**config.mk**
```make
export PLATFORM = ihp-sg13g2
export DESIGN_NAME = signal_select_csr
export DESIGN_NICKNAME = d
export VERILOG_FILES = /design/src/rtl/signal_select_pkg.sv /design/src/rtl/signal_select_csr.sv
export SDC_FILE = /design/constraint.sdc
export NUM_CORES = 1
export LEC_CHECK = 0
export BUFFER_PORTS_ARGS = -buffer_cell sg13g2_buf_4
export CAP_MARGIN = 25
export CORE_ASPECT_RATIO = 1.4
export CORE_UTILIZATION = 55
export DETAILED_ROUTE_END_ITERATION = 8
export PLACE_DENSITY_LB_ADDON = 0.05
export SLEW_MARGIN = 20
export SYNTH_ARGS = -nofsm -noshare
export SYNTH_HDL_FRONTEND = slang
export SYNTH_SLANG_ARGS = --single-unit
```
**constraint.sdc**
```tcl
create_clock -name clk -period 1.3 [get_ports clk]
set_clock_uncertainty 0.05 [all_clocks]
set_input_delay 0.13 -clock clk [delete_from_list [all_inputs] [get_ports clk]]
set_output_delay 0.13 -clock clk [all_outputs]
set_load 0.02 [all_outputs]
```
**src/rtl/signal_select_pkg.sv**
```systemverilog
// rtl/signal_select_pkg.sv - register map, selector codes and commit FSM states for signal_select_csr
package signal_select_pkg;

  localparam logic [2:0] ADDR_SIG_SH = 3'd0;
  localparam logic [2:0] ADDR_MOD_SH = 3'd1;
  localparam logic [2:0] ADDR_INC_SH = 3'd2;
  localparam logic [2:0] ADDR_CTRL   = 3'd3;
  localparam logic [2:0] ADDR_STATUS = 3'd4;
  localparam logic [2:0] ADDR_LIVE   = 3'd5;
  localparam logic [2:0] ADDR_UPDCNT = 3'd6;
  localparam logic [2:0] ADDR_RSVD   = 3'd7;

  localparam int CTRL_COMMIT_BIT    = 0;
  localparam int CTRL_IMMED_BIT     = 1;
  localparam int STATUS_PENDING_BIT = 0;
  localparam int STATUS_ERR_BIT     = 1;

  typedef enum logic [7:0] {
    SIG_SIN = 8'd0,
    SIG_COS = 8'd1,
    SIG_SAW = 8'd2,
    SIG_SQU = 8'd3
  } sig_sel_e;

  typedef enum logic [3:0] {
    MOD_ASK  = 4'd0,
    MOD_FSK  = 4'd1,
    MOD_BPSK = 4'd2,
    MOD_LFSR = 4'd3
  } mod_sel_e;

  typedef enum logic {
    IDLE = 1'b0,
    PEND = 1'b1
  } csr_state_e;

endpackage

```
**src/rtl/signal_select_csr.sv**
```systemverilog
// rtl/signal_select_csr.sv - Avalon-MM CSR staging scope selectors, applied atomically on sample_tick
module signal_select_csr
  import signal_select_pkg::*;
#(
  parameter logic [31:0] DEFAULT_INC = 32'h102,
  parameter int unsigned NUM_SEL     = 4
) (
  input  logic        clk,
  input  logic        reset_n,
  input  logic [2:0]  avs_address,
  input  logic        avs_write,
  input  logic [31:0] avs_writedata,
  input  logic        avs_read,
  output logic [31:0] avs_readdata,
  input  logic        sample_tick,
  output logic [7:0]  signal_selector,
  output logic [3:0]  modulation_selector,
  output logic [31:0] dds_increment,
  output logic        update_pulse
);

  csr_state_e  r_state, w_state_nxt;
  logic [7:0]  r_sig_sh, r_sig;
  logic [3:0]  r_mod_sh, r_mod;
  logic [31:0] r_inc_sh, r_inc;
  logic [15:0] r_updcnt;
  logic        r_err, r_update_pulse;
  logic [31:0] r_readdata, w_rd_mux, w_status;
  logic        w_wr_sig, w_wr_mod, w_wr_inc, w_wr_status;
  logic        w_commit, w_immed, w_apply, w_sig_legal, w_mod_legal;

  assign w_wr_sig    = avs_write && (avs_address == ADDR_SIG_SH);
  assign w_wr_mod    = avs_write && (avs_address == ADDR_MOD_SH);
  assign w_wr_inc    = avs_write && (avs_address == ADDR_INC_SH);
  assign w_wr_status = avs_write && (avs_address == ADDR_STATUS);
  assign w_commit    = avs_write && (avs_address == ADDR_CTRL) && avs_writedata[CTRL_COMMIT_BIT];
  assign w_immed     = w_commit && avs_writedata[CTRL_IMMED_BIT];
  assign w_sig_legal = 32'(avs_writedata[7:0]) < NUM_SEL;
  assign w_mod_legal = 32'(avs_writedata[3:0]) < NUM_SEL;

  // A tick only applies once PEND is registered, so a tick in the COMMIT cycle is ignored.
  always_comb begin
    w_state_nxt = r_state;
    w_apply     = 1'b0;
    case (r_state)
      IDLE: begin
        if (w_immed) begin
          w_apply = 1'b1;
        end else if (w_commit) begin
          w_state_nxt = PEND;
        end
      end
      PEND: begin
        if (w_immed || sample_tick) begin
          w_apply     = 1'b1;
          w_state_nxt = IDLE;
        end
      end
      default: w_state_nxt = IDLE;
    endcase
  end

  always_comb begin
    w_status                     = '0;
    w_status[STATUS_PENDING_BIT] = (r_state == PEND);
    w_status[STATUS_ERR_BIT]     = r_err;
    case (avs_address)
      ADDR_SIG_SH: w_rd_mux = {24'b0, r_sig_sh};
      ADDR_MOD_SH: w_rd_mux = {28'b0, r_mod_sh};
      ADDR_INC_SH: w_rd_mux = r_inc_sh;
      ADDR_STATUS: w_rd_mux = w_status;
      ADDR_LIVE:   w_rd_mux = {r_inc[15:0], r_mod, 4'b0, r_sig};
      ADDR_UPDCNT: w_rd_mux = {16'b0, r_updcnt};
      default:     w_rd_mux = '0;
    endcase
  end

  always_ff @(posedge clk or negedge reset_n) begin
    if (!reset_n) begin
      r_state        <= IDLE;
      r_sig_sh       <= '0;
      r_mod_sh       <= '0;
      r_inc_sh       <= DEFAULT_INC;
      r_sig          <= '0;
      r_mod          <= '0;
      r_inc          <= DEFAULT_INC;
      r_updcnt       <= '0;
      r_err          <= 1'b0;
      r_update_pulse <= 1'b0;
      r_readdata     <= '0;
    end else begin
      r_state        <= w_state_nxt;
      r_update_pulse <= w_apply;
      if (avs_read) r_readdata <= w_rd_mux;
      // Live takes the pre-write shadow; a shadow write in this cycle stays staged.
      if (w_apply) begin
        r_sig    <= r_sig_sh;
        r_mod    <= r_mod_sh;
        r_inc    <= r_inc_sh;
        r_updcnt <= r_updcnt + 16'd1;
      end
      if (w_wr_sig && w_sig_legal) r_sig_sh <= avs_writedata[7:0];
      if (w_wr_mod && w_mod_legal) r_mod_sh <= avs_writedata[3:0];
      if (w_wr_inc) r_inc_sh <= avs_writedata;
      if ((w_wr_sig && !w_sig_legal) || (w_wr_mod && !w_mod_legal)) begin
        r_err <= 1'b1;
      end else if (w_wr_status && avs_writedata[STATUS_ERR_BIT]) begin
        r_err <= 1'b0;
      end
    end
  end

  assign avs_readdata        = r_readdata;
  assign signal_selector     = r_sig;
  assign modulation_selector = r_mod;
  assign dds_increment       = r_inc;
  assign update_pulse        = r_update_pulse;

endmodule

```
==> metrics <==
worst endpoint data arrival time 1470 ps; Max-Cap Viols 0; detailed-route DRC error count 0; number of routed nets with antenna violations 0; Post-CTS Resized 0; Final Hold Viols 0; NumNets Final 745; share of final-layout standard cells stronger than drive strength 1 between 20% and 30%; Placer Congestion between 0.5 and 0.6; failing checks max-fanout violations; total CTS buffers approximately 50; final slew viol count 0; leakage dissipation around 420 nW; pwr dens between 1000 and 1500 mW/mm2; post-layout minimum cycle time ~1300 ps; Syn-to-layout area delta 38.0%; Initial Util between 50% and 60%; most common cell after layout, fill and taps aside sg13g2_dfrbpq_1; area share of the largest cell type after synthesis around 63%; number of tap cells added at floorplan 0; H-tree depth 5; Mapped Nets between 500 and 600; Tightest Hold Check Type in2reg; Crit. End Element flip-flop; antenna violations before repair 0; data required time of the critical path around 1500 ps; height of the chip around 200 um; total number of vias between 4000 and 5000; maximum fanout count along the critical path 6; clock tree from TritonCTS done; post-detailed-route via-to-cell ratio 6.02; count of input and output buffers around 120; maximum vdd ir drop roughly 13 mV; largest net degree at the start of global routing 17; cell taking the most area after synthesis sg13g2_dfrbpq_1; insertion delay of the later-clocked pin in the worst-skew pair 360 ps; warning count from the yosys run 1; vias in the first global route between 4000 and 5000; mean instance size in the synthesized netlist between 20 and 25 um2; wire length of the first global-routing pass around 35000 um; total I/O pin count 117; setup TNS 0 ps; total global routing overflow 0; area of the placeable core around 0.019 mm2; distinct cell type count after synthesis 26; number of cell rows 43; worst slew pin tran ~320 ps; global-route usage over all layers 10.1%; DIE WIDTH roughly 150 um; DR WL/cell 31.5 um; run status finished, violations left; element type at the critical path start input port; clock slew seen by the registers of the worst setup and hold paths 20 ps; worst setup path class in2reg; power after layout around 15 mW; half-perimeter wire length after detailed placement between 15000 and 20000 um; setup repair after global routing missed its margin no; Initial DRC Count about 230; post-synth design cell area around 0.011 mm2; number of synthesized register bits approximately 140; highest clock rate slightly below 800 MHz; diodes inserted 0; Slew headroom a little under 90%; final-layout fill cell count 689; number of buffers on the longest clock path 3; post-synthesis instance total ~460; clock tree sinks 139; number of endpoints failing setup at the final stage 0; cell types occupying the most area after synthesis sg13g2_dfrbpq_1 (63%), sg13g2_mux2_1 (15%), sg13g2_a21oi_1 (3.2%), sg13g2_a22oi_1 (3.0%), sg13g2_nor2_1 (2.4%); detailed-route wire length 22500 um; fraction of the cycle the final worst path needs a little over nine tenths; pins over their fanout limit 1; CTS Root Cell sg13g2_buf_8; Detailed Routing Iterations Pass 1 4; leading cell types in the layout, fill and taps excluded sg13g2_dfrbpq_1 (139), sg13g2_buf_4 (120), sg13g2_mux2_1 (88), sg13g2_buf_1 (49), sg13g2_buf_8 (42); fraction of the yosys area taken by sequential cells a little over three fifths; die outline area just over 0.03 mm2
## flip-flops by register name, indices dropped and copies added, names as in the netlist, 4 cells and up
signal	flops
r_mod_sh	4
r_sig_sh	8
r_updcnt	16
dds_increment	32
avs_readdata	32
r_inc_sh	32
modulation_selector	4
signal_selector	8
## metrics by stage
step / hold WS (ps) / setup WS (ps) / area [um2] / util [%] / std cells
floorplan: 152 / 222 / 10800 / - / 463
CTS: 3.50 / 79.3 / 14900 / 77.7 / 714
finish: 13.8 / 25.7 / 14900 / 77.7 / 714
detailed placement: 230 / 61.7 / 12800 / 66.5 / 619
global route: 9.63 / 1.35 / 14900 / 77.7 / 714
global placement: 229 / 48.3 / 12800 / 66.5 / 619
## Yosys cell counts (all sizes together)
library cell  count
dfrbpq          139
mux2             88
a21oi            39
nor2             36
buf              32
a22oi            30
and2             15
o21ai            14
xnor2            14
nand2            13
nand3            11
nor2b             9
and3              5
inv               5
nand4             5
nand2b            4
xor2              2
mux4              1
nor4              1
## worst paths after layout
check / endpoint / from / depth (start not counted) / slack (ps)
min in group asynchronous: r_updcnt[8] / reset_n / 2 / 70
max: r_sig_sh[5] / avs_writedata[6] / 6 / 30
min: avs_readdata[1] / avs_address[0] / 4 / 10
max reg2reg: r_updcnt[15] / r_updcnt[5] / 5 / 120
min reg2reg: r_sig_sh[7] / r_sig_sh[7] / 1 / 240
max in group asynchronous: r_inc_sh[15] / reset_n / 3 / 780
## cells by family after synthesis
family / Yosys count / synth area share [%]
and+or+nand+nor: 99 / 7.89
muxes: 89 / 15.1
DFF: 139 / 63.0
AOI/OAI and AO/OA: 83 / 7.51
buffers and inverters: 37 / 4.28
xor gates and xnor gates: 16 / 2.15
## critical path: stages
cell and delay (ps):
sg13g2_dlygate4sd3_1 380, sg13g2_buf_4 90, sg13g2_nor4_1 300, sg13g2_nand3_1 330, sg13g2_buf_4 170, sg13g2_and2_1 80
## cell type report
class,count,area (um2),area share (%)
Multi-Input combinational cell,287,3530,23.7
Sequential cell,139,6810,45.7
Timing Repair Buffer,223,2970,19.9
Clock inverter,11,59.9,0.402
Clock buffer,49,1500,10.1
Inverter,5,27.2,0.183
## layer usage
| metal | routed length [um] | GRT usage (%) | vias up | part of all wire (%) |
|---|---|---|---|---|
| Metal1 | - | - | 2258 | - |
| Metal2 | 13100 | 28.2 | 1972 | 58 |
| Metal3 | 9000 | 14.1 | 65 | 40 |
| Metal4 | 395 | 0.0604 | 2 | 1.8 |
| Metal5 | 2 | 0 | - | 0.0089 |
## where the power goes
part           internal, mW  total [mW]  switching [mW]
registers              7.02        7.51           0.491
clock network          3.67        5.19            1.53
logic                  1.35        2.34           0.986
## repair_timing
action	CTS	global route
endpoints found under the setup margin	0	6
setup buffers	0	0
hold buffers	35	0
hold endpoints to repair	41	0
Note: power is estimated with default switching activity, not from simulation.
